Note: the PDK is modified. The flow below ran on IHP SG13G2 with a modified .lib file, in which the cells' delays, pin capacitances and power were randomly rescaled. The results are therefore not those of the original IHP SG13G2. The other PDK files (.lef, .gds, wire RC) are unchanged.

==> src/rtl/spi_command_ctrl.sv <==
// spi_command_ctrl
//   Decodes SPI command bytes and bridges them to the coax RX FIFO, the coax
//   TX FIFO and a small register file (status, control, optional device ID).
//
//   Optional feature macro: CTRL_DEVICE_ID_EN
//     defined   -> register 0xF reads DEVICE_ID
//     undefined -> register 0xF reads 0x00 (DEVICE_ID unused)
//
// Ports
//   clk, reset            system clock, asynchronous active-high reset
//   spi_cs                high = deselected, forces IDLE
//   spi_rx_data/_strobe   received SPI byte and its one-cycle valid pulse
//   spi_tx_data/_strobe   next byte to shift out and its one-cycle load pulse
//   ctrl_reg              control register (bit0 loopback, bit1 tx_parity_odd)
//   tx_data/_load_strobe  word and push pulse towards the TX FIFO
//   tx_full, tx_active    TX FIFO full, transmitter busy
//   tx_reset, rx_reset    one-cycle TX / RX reset pulses
//   rx_active, rx_error   receiver busy, receiver error
//   rx_data, rx_empty     RX FIFO head word, RX FIFO empty
//   rx_read_strobe        one-cycle RX FIFO dequeue
module spi_command_ctrl #(
    parameter int unsigned RX_WIDTH  = 10,
    parameter int unsigned TX_WIDTH  = 10,
    parameter logic [7:0]  DEVICE_ID = 8'hA5
) (
    input  logic                clk,
    input  logic                reset,
    input  logic                spi_cs,
    input  logic [7:0]          spi_rx_data,
    input  logic                spi_rx_strobe,
    output logic [7:0]          spi_tx_data,
    output logic                spi_tx_strobe,
    output logic [7:0]          ctrl_reg,
    output logic [TX_WIDTH-1:0] tx_data,
    output logic                tx_load_strobe,
    input  logic                tx_full,
    input  logic                tx_active,
    output logic                tx_reset,
    output logic                rx_reset,
    input  logic                rx_active,
    input  logic                rx_error,
    input  logic [RX_WIDTH-1:0] rx_data,
    output logic                rx_read_strobe,
    input  logic                rx_empty
);

    typedef enum logic [3:0] {
        IDLE,
        READ_REG_1,
        READ_REG_2,
        WRITE_REG,
        TX_HI,
        TX_LO,
        RX_1,
        RX_2,
        RX_3,
        RX_4,
        RESET_CMD
    } state_t;

    localparam int unsigned HI_W = TX_WIDTH - 8;

    state_t            state, state_d;
    logic [3:0]        arg, arg_d;
    logic [HI_W-1:0]   tx_hi, tx_hi_d;
    logic [15:0]       rx_buf, rx_buf_d;
    logic              tx_overflow, tx_overflow_d;
    logic              ovf_set, ovf_clr;

    logic [7:0]          spi_tx_data_d;
    logic                spi_tx_strobe_d;
    logic [7:0]          ctrl_reg_d;
    logic [TX_WIDTH-1:0] tx_data_d;
    logic                tx_load_strobe_d;
    logic                tx_reset_d;
    logic                rx_reset_d;
    logic                rx_read_strobe_d;

    logic [7:0] status;
    logic [7:0] reg_rdata;

    assign status = {tx_overflow, rx_error, rx_active, tx_active, tx_full, 2'b00, rx_empty};

    always_comb begin
        case (arg)
            4'h1:    reg_rdata = status;
            4'h2:    reg_rdata = ctrl_reg;
`ifdef CTRL_DEVICE_ID_EN
            4'hF:    reg_rdata = DEVICE_ID;
`else
            4'hF:    reg_rdata = 8'h00;
`endif
            default: reg_rdata = 8'h00;
        endcase
    end

    always_comb begin
        state_d          = state;
        arg_d            = arg;
        tx_hi_d          = tx_hi;
        rx_buf_d         = rx_buf;
        ovf_set          = 1'b0;
        ovf_clr          = 1'b0;
        spi_tx_data_d    = spi_tx_data;
        spi_tx_strobe_d  = 1'b0;
        ctrl_reg_d       = ctrl_reg;
        tx_data_d        = tx_data;
        tx_load_strobe_d = 1'b0;
        tx_reset_d       = 1'b0;
        rx_reset_d       = 1'b0;
        rx_read_strobe_d = 1'b0;

        case (state)
            IDLE: begin
                if (spi_rx_strobe) begin
                    arg_d = spi_rx_data[7:4];
                    case (spi_rx_data[3:0])
                        4'h2:    state_d = READ_REG_1;
                        4'h3:    state_d = WRITE_REG;
                        4'h4:    state_d = TX_HI;
                        4'h5:    state_d = RX_1;
                        4'h6:    state_d = RESET_CMD;
                        default: state_d = IDLE;
                    endcase
                end
            end
            READ_REG_1: begin
                spi_tx_data_d   = reg_rdata;
                spi_tx_strobe_d = 1'b1;
                ovf_clr         = (arg == 4'h1);
                state_d         = READ_REG_2;
            end
            READ_REG_2: begin
                if (spi_rx_strobe) state_d = READ_REG_1;
            end
            WRITE_REG: begin
                if (spi_rx_strobe) begin
                    if (arg == 4'h2) ctrl_reg_d = spi_rx_data;
                    state_d = IDLE;
                end
            end
            TX_HI: begin
                if (spi_rx_strobe) begin
                    tx_hi_d = spi_rx_data[HI_W-1:0];
                    state_d = TX_LO;
                end
            end
            TX_LO: begin
                if (spi_rx_strobe) begin
                    tx_data_d = {tx_hi, spi_rx_data};
                    if (tx_full) ovf_set = 1'b1;
                    else         tx_load_strobe_d = 1'b1;
                    state_d = TX_HI;
                end
            end
            RX_1: begin
                // Snapshot flags and head word together so both bytes describe one word.
                rx_buf_d               = '0;
                rx_buf_d[RX_WIDTH-1:0] = rx_data;
                rx_buf_d[15]           = rx_error;
                rx_buf_d[14]           = rx_empty;
                state_d                = RX_2;
            end
            RX_2: begin
                spi_tx_data_d   = rx_buf[15:8];
                spi_tx_strobe_d = 1'b1;
                state_d         = RX_3;
            end
            RX_3: begin
                if (spi_rx_strobe) begin
                    spi_tx_data_d   = rx_buf[7:0];
                    spi_tx_strobe_d = 1'b1;
                    if (rx_buf[15])      rx_reset_d       = 1'b1;
                    else if (!rx_buf[14]) rx_read_strobe_d = 1'b1;
                    state_d = RX_4;
                end
            end
            RX_4: begin
                if (spi_rx_strobe) state_d = RX_1;
            end
            RESET_CMD: begin
                rx_reset_d = 1'b1;
                tx_reset_d = 1'b1;
                state_d    = IDLE;
            end
            default: state_d = IDLE;
        endcase

        // Deselect only redirects the state; output pulses computed above still go out.
        if (spi_cs) state_d = IDLE;

        // A new overflow outranks the clear-on-read.
        tx_overflow_d = ovf_set | (tx_overflow & ~ovf_clr);
    end

    always_ff @(posedge clk or posedge reset) begin
        if (reset) begin
            state          <= IDLE;
            arg            <= '0;
            tx_hi          <= '0;
            rx_buf         <= '0;
            tx_overflow    <= 1'b0;
            spi_tx_data    <= '0;
            spi_tx_strobe  <= 1'b0;
            ctrl_reg       <= '0;
            tx_data        <= '0;
            tx_load_strobe <= 1'b0;
            tx_reset       <= 1'b0;
            rx_reset       <= 1'b0;
            rx_read_strobe <= 1'b0;
        end else begin
            state          <= state_d;
            arg            <= arg_d;
            tx_hi          <= tx_hi_d;
            rx_buf         <= rx_buf_d;
            tx_overflow    <= tx_overflow_d;
            spi_tx_data    <= spi_tx_data_d;
            spi_tx_strobe  <= spi_tx_strobe_d;
            ctrl_reg       <= ctrl_reg_d;
            tx_data        <= tx_data_d;
            tx_load_strobe <= tx_load_strobe_d;
            tx_reset       <= tx_reset_d;
            rx_reset       <= rx_reset_d;
            rx_read_strobe <= rx_read_strobe_d;
        end
    end

endmodule

==> config.mk <==
export PLATFORM = ihp-sg13g2
export DESIGN_NAME = spi_command_ctrl
export DESIGN_NICKNAME = d
export VERILOG_FILES = /design/src/rtl/spi_command_ctrl.sv
export SDC_FILE = /design/constraint.sdc
export NUM_CORES = 1
export LEC_CHECK = 0
export BUFFER_PORTS_ARGS = -buffer_cell sg13g2_buf_4
export CORE_ASPECT_RATIO = 0.7
export CORE_UTILIZATION = 59
export DETAILED_ROUTE_END_ITERATION = 8
export LIB_FILES = /design/modified/sg13g2_stdcell_typ_1p20V_25C.lib
export PLACE_DENSITY = 0.87
export RECOVER_POWER = 50
export SLEW_MARGIN = 10
export SYNTH_ARGS = -nofsm -noshare
export SYNTH_HDL_FRONTEND = slang
export SYNTH_SLANG_ARGS = --single-unit
==> constraint.sdc <==
create_clock -name clk -period 3.55 [get_ports clk]
set_input_delay 0.71 -clock clk [delete_from_list [all_inputs] [get_ports clk]]
set_output_delay 0.71 -clock clk [all_outputs]
set_load 0.005 [all_outputs]
==> ihp-sg13g2_excerpts/config.mk <==
# Some lines of ihp-sg13g2/config.mk
# A value set with ?= is a default, which the design's own settings replace.
export DONT_USE_CELLS += \
sg13g2_lgcp_1 \
sg13g2_sighold \
sg13g2_slgcp_1 \
sg13g2_dfrbp_2
export CORE_MARGIN ?= 17.5
export PLACE_DENSITY ?= 0.65
export MIN_ROUTING_LAYER    ?= Metal2
export MAX_ROUTING_LAYER    ?= Metal5
==> ihp-sg13g2_excerpts/tech.lef <==
# Some lines of ihp-sg13g2/lef/sg13g2_tech.lef
LAYER Metal2
  TYPE ROUTING ;
  DIRECTION VERTICAL ;
  PITCH 0.48 ;
  WIDTH 0.20 ;
END Metal2
LAYER Metal3
  TYPE ROUTING ;
  DIRECTION HORIZONTAL ;
  PITCH 0.42 ;
  WIDTH 0.20 ;
END Metal3
LAYER Metal4
  TYPE ROUTING ;
  DIRECTION VERTICAL ;
  PITCH 0.48 ;
  WIDTH 0.20 ;
END Metal4
LAYER Metal5
  TYPE ROUTING ;
  DIRECTION HORIZONTAL ;
  PITCH 0.42 ;
  WIDTH 0.20 ;
END Metal5
# Some lines of ihp-sg13g2/lef/sg13g2_stdcell.lef
SITE CoreSite
  CLASS CORE ;
  SIZE 0.48 BY 3.78 ;
END CoreSite
==> ihp-sg13g2_excerpts/setRC.tcl <==
# Some lines of ihp-sg13g2/setRC.tcl
# Resistance in kohm and capacitance in pF, per um of wire. Final timing uses extracted values instead.
set_layer_rc -layer Metal2 -resistance 2.53519E-03 -capacitance 1.69121E-04
set_layer_rc -layer Metal3 -resistance 1.54329E-03 -capacitance 1.82832E-04
set_layer_rc -layer Metal4 -resistance 6.31424E-04 -capacitance 1.66454E-04
set_layer_rc -layer Metal5 -resistance 6.84051E-04 -capacitance 8.57431E-05
set_wire_rc -signal -resistance 2.07259E-03 -capacitance 1.73072E-04
set_wire_rc -clock -resistance 2.48603E-03 -capacitance 1.44812E-04
==> ihp-sg13g2_excerpts/modified/cells.lib <==
/* Modified .lib (not the original IHP SG13G2 values) */
/* Excerpt of the modified library that the flow read. Cells: for some kinds of gate, the type with
   the most instances after synthesis of run 1. Some cells of the worst setup path after synthesis
   of run 1 are included. Delay tables are given for some arcs of that path, cut to the rows and
   columns near its slews and loads. Of an arc's conditions, only those that set its delay on the
   path are kept. The other tables are samples, cut to their first index points. Everything else is
   left out. */
/* /design/modified/sg13g2_stdcell_typ_1p20V_25C.lib (modified) */
library (sg13g2_stdcell_typ_1p20V_25C) {
  delay_model : table_lookup;
  capacitive_load_unit (1,pf);
  leakage_power_unit : "1pW";
  time_unit : "1ns";
  voltage_unit : "1V";
  input_threshold_pct_fall : 50;
  input_threshold_pct_rise : 50;
  nom_voltage : 1.2;
  output_threshold_pct_fall : 50;
  output_threshold_pct_rise : 50;
  slew_lower_threshold_pct_fall : 20;
  slew_lower_threshold_pct_rise : 20;
  slew_upper_threshold_pct_fall : 80;
  slew_upper_threshold_pct_rise : 80;
  power_lut_template (POWER_7x7ds1) {
    variable_1 : input_transition_time;
    variable_2 : total_output_net_capacitance;
  }
  lu_table_template (TIMING_DELAY_7x7ds1) {
    variable_1 : input_net_transition;
    variable_2 : total_output_net_capacitance;
  }
  power_lut_template (passive_POWER_7x1ds1) {
    variable_1 : input_transition_time;
  }
  cell (sg13g2_a22oi_1) {
    area : 10.8486;
    cell_leakage_power : 72.2098;
    pin (Y) {
      direction : "output";
      function : "!((A1*A2)+(B1*B2))";
      max_capacitance : 0.3;
      timing () {
        related_pin : "A2";
        timing_sense : negative_unate;
        timing_type : combinational;
        when : "(A1 * B1)";
        cell_rise (TIMING_DELAY_7x7ds1) {
          index_1 ("0.0186, 0.0966");
          index_2 ("0.001, 0.0234");
          values ( \
            "0.0963845, 0.301707", \
            "0.143556, 0.354743" \
          );
        }
      }
      internal_power () {
        related_pin : "B2";
        rise_power (POWER_7x7ds1) {
          index_1 ("0.0186, 0.0966, 0.174");
          index_2 ("0.001, 0.0234");
          values ( \
            "0.00152116, 0.0016648", \
            "0.0013655, 0.00153188", \
            "0.00139631, 0.00152047" \
          );
        }
      }
    }
    pin (A1) {
      direction : "input";
      capacitance : 0.00291739;
    }
    pin (A2) {
      direction : "input";
      capacitance : 0.00290995;
    }
    pin (B1) {
      direction : "input";
      capacitance : 0.0028556;
    }
    pin (B2) {
      direction : "input";
      capacitance : 0.00283447;
    }
  }
  cell (sg13g2_and2_1) {
    area : 9.072;
    cell_leakage_power : 88.0704;
    pin (X) {
      direction : "output";
      function : "(A*B)";
      max_capacitance : 0.3;
      timing () {
        related_pin : "A";
        timing_sense : positive_unate;
        timing_type : combinational;
        cell_fall (TIMING_DELAY_7x7ds1) {
          index_1 ("0.0186, 0.0966");
          index_2 ("0.001, 0.0234");
          values ( \
            "0.0794965, 0.15834", \
            "0.126812, 0.207621" \
          );
        }
      }
    }
    pin (A) {
      direction : "input";
      capacitance : 0.00269511;
    }
    pin (B) {
      direction : "input";
      capacitance : 0.00268829;
    }
  }
  cell (sg13g2_buf_4) {
    area : 14.5152;
    cell_leakage_power : 212.533;
    pin (X) {
      direction : "output";
      function : "A";
      max_capacitance : 1.2;
      timing () {
        related_pin : "A";
        timing_sense : positive_unate;
        timing_type : combinational;
        cell_fall (TIMING_DELAY_7x7ds1) {
          index_1 ("0.0966, 0.174, 0.3294");
          index_2 ("0.001, 0.0936");
          values ( \
            "0.169737, 0.280593", \
            "0.211692, 0.326096", \
            "0.271395, 0.394033" \
          );
        }
      }
    }
    pin (A) {
      direction : "input";
      capacitance : 0.00377619;
    }
  }
  cell (sg13g2_buf_8) {
    area : 23.5872;
    pin (X) {
      direction : "output";
      function : "A";
      max_capacitance : 2.4;
      timing () {
        related_pin : "A";
        timing_sense : positive_unate;
        timing_type : combinational;
        cell_fall (TIMING_DELAY_7x7ds1) {
          index_1 ("0.0186, 0.0966, 0.174");
          index_2 ("0.001, 0.1872");
          values ( \
            "0.107169, 0.218593", \
            "0.170337, 0.283817", \
            "0.212393, 0.329552" \
          );
        }
      }
    }
    pin (A) {
      direction : "input";
      capacitance : 0.0087371;
    }
  }
  cell (sg13g2_dfrbpq_1) {
    area : 48.9888;
    cell_leakage_power : 377.782;
    pin (Q) {
      direction : "output";
      function : "IQ";
      max_capacitance : 0.3;
      timing () {
        related_pin : "CLK";
        timing_sense : non_unate;
        timing_type : rising_edge;
        cell_rise (TIMING_DELAY_7x7ds1) {
          index_1 ("0.0186, 0.0966, 0.174");
          index_2 ("0.001, 0.0234");
          values ( \
            "0.236031, 0.33455", \
            "0.292763, 0.39215", \
            "0.331524, 0.430727" \
          );
        }
      }
    }
    pin (CLK) {
      direction : "input";
      capacitance : 0.0026035;
      internal_power () {
        rise_power (passive_POWER_7x1ds1) {
          index_1 ("0.0186, 0.0966, 0.174");
          values ( \
            "0.00596527, 0.00575667, 0.00577093" \
          );
        }
      }
    }
    pin (D) {
      direction : "input";
      capacitance : 0.00133444;
    }
    pin (RESET_B) {
      direction : "input";
      capacitance : 0.00478146;
    }
    ff (IQ,IQN) {
      clear : "RESET_B'";
      clocked_on : "CLK";
      next_state : "D";
    }
  }
  cell (sg13g2_inv_1) {
    area : 5.4432;
    cell_leakage_power : 45.3623;
    pin (Y) {
      direction : "output";
      function : "!(A)";
      max_capacitance : 0.3;
      timing () {
        related_pin : "A";
        timing_sense : negative_unate;
        timing_type : combinational;
        cell_rise (TIMING_DELAY_7x7ds1) {
          index_1 ("0.0186, 0.0966, 0.174");
          index_2 ("0.001, 0.0234");
          values ( \
            "0.0322866, 0.133288", \
            "0.0625384, 0.199985", \
            "0.0776511, 0.252817" \
          );
        }
      }
    }
    pin (A) {
      direction : "input";
      capacitance : 0.00226529;
    }
  }
  cell (sg13g2_mux2_1) {
    area : 18.144;
    cell_leakage_power : 221.705;
    pin (X) {
      direction : "output";
      function : "(!S*A0)+(S*A1)";
      max_capacitance : 0.3;
      timing () {
        related_pin : "A0";
        timing_sense : positive_unate;
        timing_type : combinational;
        cell_rise (TIMING_DELAY_7x7ds1) {
          index_1 ("0.0186, 0.0966");
          index_2 ("0.001, 0.0234");
          values ( \
            "0.0777625, 0.147273", \
            "0.112718, 0.182556" \
          );
        }
      }
      internal_power () {
        related_pin : "S";
        rise_power (POWER_7x7ds1) {
          index_1 ("0.0186, 0.0966");
          index_2 ("0.001, 0.0234, 0.039");
          values ( \
            "0.00771525, 0.00803876, 0.00806214", \
            "0.00763762, 0.00794472, 0.00799436" \
          );
        }
      }
    }
    pin (A0) {
      direction : "input";
      capacitance : 0.00269713;
    }
    pin (A1) {
      direction : "input";
      capacitance : 0.00279807;
    }
    pin (S) {
      direction : "input";
      capacitance : 0.0048988;
    }
  }
  cell (sg13g2_nand2b_1) {
    area : 9.072;
    cell_leakage_power : 74.5984;
    pin (Y) {
      direction : "output";
      function : "!(!A_N*B)";
      max_capacitance : 0.3;
    }
    pin (A_N) {
      direction : "input";
      capacitance : 0.00235429;
    }
    pin (B) {
      direction : "input";
      capacitance : 0.00317664;
    }
  }
  cell (sg13g2_nand3_1) {
    area : 9.072;
    pin (Y) {
      direction : "output";
      function : "!(A*B*C)";
      max_capacitance : 0.3;
      timing () {
        related_pin : "A";
        timing_sense : negative_unate;
        timing_type : combinational;
        cell_fall (TIMING_DELAY_7x7ds1) {
          index_1 ("0.0186, 0.0966");
          index_2 ("0.001, 0.0234, 0.039");
          values ( \
            "0.0764375, 0.313623, 0.475552", \
            "0.120792, 0.377721, 0.540573" \
          );
        }
      }
    }
    pin (A) {
      direction : "input";
      capacitance : 0.00302376;
    }
    pin (B) {
      direction : "input";
      capacitance : 0.00315996;
    }
    pin (C) {
      direction : "input";
      capacitance : 0.00312813;
    }
  }
  cell (sg13g2_nor2b_1) {
    area : 9.072;
    cell_leakage_power : 83.3651;
    pin (Y) {
      direction : "output";
      function : "!(A+!B_N)";
      max_capacitance : 0.3;
      timing () {
        related_pin : "A";
        timing_sense : negative_unate;
        timing_type : combinational;
        cell_rise (TIMING_DELAY_7x7ds1) {
          index_1 ("0.0186, 0.0966");
          index_2 ("0.001, 0.0234");
          values ( \
            "0.0346156, 0.164726", \
            "0.057089, 0.199293" \
          );
        }
      }
    }
    pin (A) {
      direction : "input";
      capacitance : 0.00213414;
    }
    pin (B_N) {
      direction : "input";
      capacitance : 0.00165413;
    }
  }
  cell (sg13g2_o21ai_1) {
    area : 9.072;
    cell_leakage_power : 74.7176;
    pin (Y) {
      direction : "output";
      function : "!((A1+A2)*B1)";
      max_capacitance : 0.3;
      timing () {
        related_pin : "A1";
        timing_sense : negative_unate;
        timing_type : combinational;
        cell_rise (TIMING_DELAY_7x7ds1) {
          index_1 ("0.0186, 0.0966, 0.174");
          index_2 ("0.001, 0.0234, 0.039");
          values ( \
            "0.103604, 0.346622, 0.513025", \
            "0.14779, 0.39685, 0.563692", \
            "0.17652, 0.439836, 0.607288" \
          );
        }
      }
    }
    pin (A1) {
      direction : "input";
      capacitance : 0.0034727;
    }
    pin (A2) {
      direction : "input";
      capacitance : 0.00344082;
    }
    pin (B1) {
      direction : "input";
      capacitance : 0.00330592;
    }
  }
  cell (sg13g2_or2_1) {
    area : 9.072;
    cell_leakage_power : 67.788;
    pin (X) {
      direction : "output";
      function : "(A+B)";
      max_capacitance : 0.3;
      timing () {
        related_pin : "A";
        timing_sense : positive_unate;
        timing_type : combinational;
        cell_rise (TIMING_DELAY_7x7ds1) {
          index_1 ("0.0186, 0.0966");
          index_2 ("0.001, 0.0234");
          values ( \
            "0.0997691, 0.216544", \
            "0.165549, 0.28325" \
          );
        }
      }
    }
    pin (A) {
      direction : "input";
      capacitance : 0.00222187;
    }
    pin (B) {
      direction : "input";
      capacitance : 0.00206741;
    }
  }
  cell (sg13g2_xor2_1) {
    area : 14.5152;
    cell_leakage_power : 129.372;
    pin (X) {
      direction : "output";
      function : "(A^B)";
      max_capacitance : 0.3;
      timing () {
        related_pin : "A";
        timing_sense : non_unate;
        timing_type : combinational;
        cell_rise (TIMING_DELAY_7x7ds1) {
          index_1 ("0.0186, 0.0966, 0.174");
          index_2 ("0.001, 0.0234, 0.039");
          values ( \
            "0.0816294, 0.265027, 0.390636", \
            "0.121402, 0.311036, 0.437054", \
            "0.145741, 0.349766, 0.476838" \
          );
        }
      }
    }
    pin (A) {
      direction : "input";
      capacitance : 0.00597508;
    }
    pin (B) {
      direction : "input";
      capacitance : 0.00534103;
    }
  }
}
(results with the modified .lib)
# The excerpt's cells in the synthesized netlist of run 1
synth_cell_usage:
  columns: ["cell_type", "n", "area_um2"]
  rows:
  - ["dfrbpq_1", 54, 2645.4]
  - ["mux2_1", 39, 707.6]
  - ["a22oi_1", 20, 217.0]
  - ["inv_1", 17, 92.5]
  - ["and2_1", 8, 72.6]
  - ["nor2b_1", 8, 72.6]
  - ["nand2b_1", 7, 63.5]
  - ["nand3_1", 7, 63.5]
  - ["buf_4", 6, 87.1]
  - ["o21ai_1", 6, 54.4]
  - ["buf_8", 5, 117.9]
  - ["xor2_1", 2, 29.0]
  - ["or2_1", 2, 18.1]
  - ["other types (12)", 43, 457.2]
  - ["all cells", 224, 4698.5]

# Cell delays on the worst setup path before layout of run 1
# Ideal clock, no wire load.
synth_launch:
  path_type: "input to register"
  port_arrival_ns: 0.7100
synth_arcs:
  columns: ["cell_type", "pins", "edges", "input_transition_ns", "fanout", "load_cap_pF", "cell_delay_ns"]
  rows:
  - ["nand3_1", "A -> Y", "rise -> fall", 0.0000, 1, 0.0036, 0.0930]
  - ["buf_4", "A -> X", "fall -> fall", 0.1190, 10, 0.0272, 0.2136]
  - ["and2_1", "A -> X", "fall -> fall", 0.0658, 1, 0.0086, 0.1352]
  - ["buf_8", "A -> X", "fall -> fall", 0.0539, 9, 0.0251, 0.1503]
  - ["a22oi_1", "A2 -> Y", "fall -> rise", 0.0444, 1, 0.0013, 0.1150]
synth_path_end:
  t_arrival_ns: 1.4171
  t_required_ns: 3.3342
  path_slack_ns: 1.9171

(results with the modified .lib)
==> reports/qor.csv, run 1 <==
metric,value,unit
slowest CP cell,buf_1,
sequential area share after synthesis,56.30,%
total congestion overflow,0,
cells along the critical path,buf_1 -> nor2_1 -> buf_1 -> nand3_1 -> buf_1 -> and2_1 -> buf_1 -> a22oi_1,
dominant synthesized flop cell,dfrbpq_1,
DRT antenna net count,0,
1st-pass router iterations,4,
clock slew at reported path FFs,0.08,ns
clock skew,0.006235,ns
share of cells above drive strength 1,14.90,%
Synth Cell Area,0.004699,mm²
Placer Congestion,0.5136,
fillers,320,
vias in the first global route,2076,
DP Cell Count,291,
hold path depth,1,
syn nets,251,
TNS Setup,0,ns
Crit path arrival time,2.68,ns
Largest Register,rx_buf,
vias per inst,6.334,
max_cap viols,0,
DR iter-0 viols,149,
clock sink total,54,
Inserted Diodes,0,
syn avg cell area,20.98,µm²
f_max,406.8,MHz
drc violations,0,
Post-CTS Setup Bufs,0,
CP endpoint kind,flop,
Core Area,0.007619,mm²
Total Routing Usage GR,7.741,%
DP Wirelength,6.879,mm
power per cell area,207.5,mW/mm²
input/output buffers,57,
largest net degree at the start of global routing,9,
post-layout min period,2.458,ns
Setup Crit Path Kind,reg -> reg,
die area,0.01554,mm²
Starting Density,61.68,%
die width,141.7,µm
max reg flops,12,
via count,1913,
Worst slew margin,79.86,%
global-route wire length before repair,13.45,mm
Worst setup SP type,flop,
Worst Path Buf+Inv,4,
Final setup viols,0,
Clock Path Buffers,2,
root buf cell,buf_4,
largest family of logic cells by synthesized area,multiplexers,
CTS tree,built,
Final period util,69.25,%
Compound-Gate Fraction of Synth Area,8.364,%
later-pin clock latency in the skew report,0.44,ns
synth unique cells,25,
"Hold-fix buffers, CTS",0,
initial antenna violation count,0,
"Design Area, Final",0.005616,mm²
Synth Warn #,1,
Tot Pwr,1.165,mW
post-cts repair resize count,0,
post-synthesis simple-gate area fraction,12.94,%
total wire length,8.524,mm
CP required,3.77,ns
Slew @ Worst Pin,0.5050,ns
peak supply drop,0.001816,V
Metal4 Routed Length,192,µm
# rows,19,
most frequent cells in the layout,"54 x dfrbpq_1, 40 x buf_4, 39 x mux2_1",
drt wl/cell,28.23,µm
unrepaired setup endpoints after global routing,no,
max-slew violation total from the final report,0,
top flop regs,"rx_buf (12), tx_data (10)",
H-tree depth,3,
"leading cell type in the layout, fill and taps excluded",dfrbpq_1,
Synth Register Bits,54,
max-fanout violation count,0,
area grow syn2layout,19.50,%
hold_ws,0.4441,ns
"area leader, netlist",dfrbpq_1,
CTS Buf Count,9,
Lkg Pwr,136.2,nW
stages on the worst setup path,8,
most frequent CP cell,buf_1,
"Hold Vio Cnt, Final",0,
WL Metal2,3.994,mm
synthesized instance count,224,
n_taps,0,
# IOs,58,
Synth top area share,56.30,%
Area after DPL,0.005470,mm²
Slowest Stage Delay on Critical Path,0.34,ns
chip height,109.7,µm
post-synthesis mux area share,15.06,%
top post-synthesis cells by area,"dfrbpq_1 56%, mux2_1 15%, a22oi_1 4.6%",
Layout Cells excl Fill,302,
WL Metal3,4.336,mm
FF-to-FF path depth,8,
CP Max Fanout,8,
status,finished clean,
family with the most delay on the worst path,buffers and inverters,
worst hold path class,reg -> reg,
Final #Nets,329,
XOR/XNOR Fraction of Synth Area,0.6179,%
-- where the power goes --
group / internal (mW) / switching (mW) / total, mW
combinational: 0.166 / 0.167 / 0.333
clock: 0.0599 / 0.119 / 0.179
sequential: 0.586 / 0.0676 / 0.653
-- layer usage --
layer / vias up / share of wire [%] / GRT usage (%)
Metal5: - / 0 / 0
Metal3: 42 / 51 / 13.92
Metal2: 882 / 47 / 17.34
Metal4: 0 / 2.3 / 0
Metal1: 989 / - / -
-- worst reg2reg max path, stage by stage (launching register included) --
cell and delay (ns):
dfrbpq_1 0.30, buf_1 0.24, nor2_1 0.11, buf_1 0.34
nand3_1 0.32, buf_1 0.33, and2_1 0.20, buf_1 0.23
a22oi_1 0.18
-- synth_stat cells (4+ instances only) --
cell type / n
dfrbpq_1: 54
and2_1: 8
buf_8: 5
nor2b_1: 8
o21ai_1: 6
nor3_1: 8
a22oi_1: 20
and3_1: 7
nand2b_1: 7
nor2_1: 4
buf_4: 6
a221oi_1: 6
inv_1: 17
mux2_1: 39
nand3_1: 7
nand2_1: 6
-- stage by stage --
stage / utilization, % / setup WS, ns
floorplan: - / 1.009
global placement: 71.80 / 1.366
detailed placement: 71.80 / 1.237
CTS: 73.76 / 1.193
global route: 73.71 / 0.9141
finish: 73.71 / 1.092
-- worst paths after layout --
check                                              to  slack [ns]                    from
setup / recovery           spi_tx_data[5]$_DFFE_PP0P_        1.09    state[1]$_DFFE_PP0P_
hold / removal               rx_read_strobe$_DFF_PP0_        0.44  rx_buf[14]$_DFFE_PP0P_
setup reg to reg           spi_tx_data[5]$_DFFE_PP0P_        1.09    state[1]$_DFFE_PP0P_
hold reg to reg              rx_read_strobe$_DFF_PP0_        0.44  rx_buf[14]$_DFFE_PP0P_
max in group asynchronous      tx_data[8]$_DFFE_PP0P_        1.53                   reset
min in group asynchronous       tx_overflow$_DFF_PP0_        1.11                   reset
-- layout make-up --
cell class	count	area (µm²)	share of cell area (%)
repair buffers	80	994.3	17.71
flip-flops and latches	54	2645	47.11
multi-input cells	140	1735	30.89
clock buffers	11	148.8	2.649
inverters	17	92.53	1.648
-- cell families after synthesis --
family	count (synthesis)
buffers and inverters	30
DFF	54
AOI/OAI and AO/OA	35
xor gates and xnor gates	2
muxes	39
and+or+nand+nor	64
(Power assumes the default switching activity.)
==> run 2: changes to the inputs <==
CORE_UTILIZATION = 49   (was 59)
PLACE_DENSITY = 0.77   (was 0.87)
clock period = 2.2 ns   (was 3.55 ns; I/O delays follow)
(results with the modified .lib)
==> run 2 against run 1 <==
Register-to-register slack lost 0.93 ns. Die area grew 14%. Clock power grew 64%. Flip-flop and latch count is the same. Maximum frequency grew 21%. Critical endpoint is now spi_tx_data[7]$_DFFE_PP0P_. Critical path depth shrank 2. Sequential share of layout area shrank 0.15 points. Final area grew 0.32%. Combinational power grew 65%. Routed wire length grew 1.1%. Hold slack lost 0.25 ns. Clock-buffer cell count is the same.
==> reports/qor.csv, run 2 (synthesized netlist as in run 1, its figures left out) <==
metric,value,unit,change
chip height,116.9,µm,+6.6%
vias in the first global route,2034,,-2.0%
initial antenna violation count,0,,unchanged
Worst setup SP type,flop,,
die area,0.01778,mm²,+14%
clock slew at reported path FFs,0.09,ns,about the same
DP Wirelength,6.848,mm,-0.45%
"leading cell type in the layout, fill and taps excluded",buf_4,,
Core Area,0.009259,mm²,+22%
DRT antenna net count,0,,unchanged
"Design Area, Final",0.005634,mm²,+0.32%
Clock power frac,15.4,%,about the same
sequential power share,55.9,%,-0.2 points
# rows,21,,+2
clock skew,0.01710,ns,+0.01086 ns
CTS tree,built,,
slowest CP cell,buf_1,,
post-layout min period,2.034,ns,-0.4242 ns
"Hold-fix buffers, CTS",0,,unchanged
unrepaired setup endpoints after global routing,no,,
later-pin clock latency in the skew report,0.45,ns,about the same
drc violations,0,,unchanged
Setup Crit Path Kind,reg -> reg,,
Placer Congestion,0.5120,,-0.31%
die width,152.1,µm,+7.3%
Starting Density,50.75,%,-11 points
area of the multi-input gates,0.001731,mm²,-0.21%
max reg flops,12,,unchanged
vias per inst,6.132,,-3.2%
Final #Nets,331,,+0.61%
Final setup viols,0,,unchanged
cells along the critical path,buf_1 -> nor2_2 -> nand3_1 -> buf_1 -> a22oi_1 -> a22oi_1,,
Lkg Pwr,229.9,nW,+69%
fillers,459,,+43%
CP required,2.43,ns,-1.34 ns
# IOs,58,,unchanged
1st-pass router iterations,4,,unchanged
total wire length,8.618,mm,+1.1%
H-tree depth,3,,unchanged
Inserted Diodes,0,,unchanged
CP endpoint kind,flop,,
TNS Setup,0,ns,unchanged
input/output buffers,57,,unchanged
"Hold Vio Cnt, Final",0,,unchanged
root buf cell,buf_4,,
worst hold path class,in -> reg,,
register area,0.002645,mm²,unchanged
post-cts repair resize count,0,,unchanged
Final period util,92.46,%,+23 points
via count,1864,,-2.6%
max-slew violation total from the final report,0,,unchanged
CP Max Fanout,7,,-1
clock sink total,54,,unchanged
peak supply drop,0.005404,V,+200%
switching power,585.6,µW,+66%
area grow syn2layout,19.88,%,
max_cap viols,0,,unchanged
Worst slew margin,83.47,%,+3.6 points
Area after DPL,0.005523,mm²,+0.96%
hold_ws,0.1908,ns,-0.2532 ns
Slew @ Worst Pin,0.4144,ns,-0.09059 ns
Crit path arrival time,2.27,ns,-0.41 ns
Combinational Power Share,28.7,%,about the same
n_taps,0,,unchanged
Slowest Stage Delay on Critical Path,0.36,ns,+0.02 ns
Clock Path Buffers,2,,unchanged
most frequent cells in the layout,"57 x buf_4, 54 x dfrbpq_1, 39 x mux2_1",,
top flop regs,"rx_buf (12), tx_data (10)",,
Largest Register,rx_buf,,
largest net degree at the start of global routing,9,,unchanged
Post-CTS Setup Bufs,0,,unchanged
status,finished clean,,
Total Routing Usage GR,6.894,%,-0.85 points
Sw Ratio,30.69,%,+0.35 points
total congestion overflow,0,,unchanged
power per cell area,338.7,mW/mm²,+63%
share of cells above drive strength 1,21.38,%,+6.5 points
global-route wire length before repair,13.67,mm,+1.6%
P_int,1.322,mW,+63%
CTS Buf Count,9,,unchanged
DR iter-0 viols,100,,-33%
drt wl/cell,28.35,µm,+0.44%
max-fanout violation count,0,,unchanged
f_max,491.6,MHz,+21%
==> run 2: cell count changes in the layout (fill, tap and decap cells not counted) <==
cell / before / now
nor2_1: 5 / 4
nor2b_1: 8 / 10
nor2b_2: 2 / 0
buf_4: 40 / 57
buf_2: 2 / 6
nor2_2: 1 / 2
dlygate4sd2_1: 26 / 9
buf_1: 23 / 21
==> run 2: power groups by stage <==
stage / clock [mW] / combinational, mW / sequential, mW
floorplan: 0 / 0.326 / 1.05
global placement: 0 / 0.534 / 1.09
detailed placement: 0 / 0.558 / 1.09
CTS: 0.303 / 0.558 / 1.07
global route: 0.342 / 0.624 / 1.10
finish: 0.294 / 0.548 / 1.07
==> run 2: area by class of cell <==
class                           instances  share of cell area [%]
Multi-Input combinational cell        140                   30.72
Sequential cell                        54                   46.96
Timing Repair Buffer                   82                   18.04
Inverter                               17                   1.643
Clock buffer                           11                   2.641
==> run 2: metrics by stage <==
step / setup WS [ns] / cells / power, mW / util (%)
final: 0.1659 / 304 / 1.908 / 60.85
after global routing: 0.03496 / 304 / 2.062 / 60.85
after CTS: 0.2036 / 304 / 1.935 / 61.26
after detailed placement: 0.2275 / 293 / 1.646 / 59.65
after global placement: 0.3750 / 293 / 1.619 / 59.65
after floorplan: 0.6410 / 224 / 1.378 / -
==> run 2: final timing paths <==
| path | slack [ns] | endpoint | cells after the start | startpoint |
|---|---|---|---|---|
| worst min register to register | 0.45 | tx_data[7]$_DFFE_PP0P_ | 1 | tx_data[7]$_DFFE_PP0P_ |
| worst min-delay path | 0.19 | tx_load_strobe$_DFF_PP0_ | 2 | tx_full |
| max in group asynchronous | 0.60 | rx_buf[14]$_DFFE_PP0P_ | 4 | reset |
| min in group asynchronous | 0.63 | tx_data[5]$_DFFE_PP0P_ | 2 | reset |
| worst max-delay path | 0.17 | spi_tx_data[7]$_DFFE_PP0P_ | 6 | state[1]$_DFFE_PP0P_ |
| worst max register to register | 0.17 | spi_tx_data[7]$_DFFE_PP0P_ | 6 | state[1]$_DFFE_PP0P_ |
==> run 2: per-layer routing <==
layer   routed length [µm]  global-route usage, %
Metal5                   0                      0
Metal4                 166                      0
Metal3                4376                  12.42
Metal2                4075                  15.49
==> run 2: critical path, delay by kind of cell (launching register included) <==
family / cells / cell delay [ns]
buffers and inverters: 2 / 0.61
flip-flops: 1 / 0.32
AO/OA/AOI/OAI: 2 / 0.41
AND/OR/NAND/NOR: 2 / 0.49
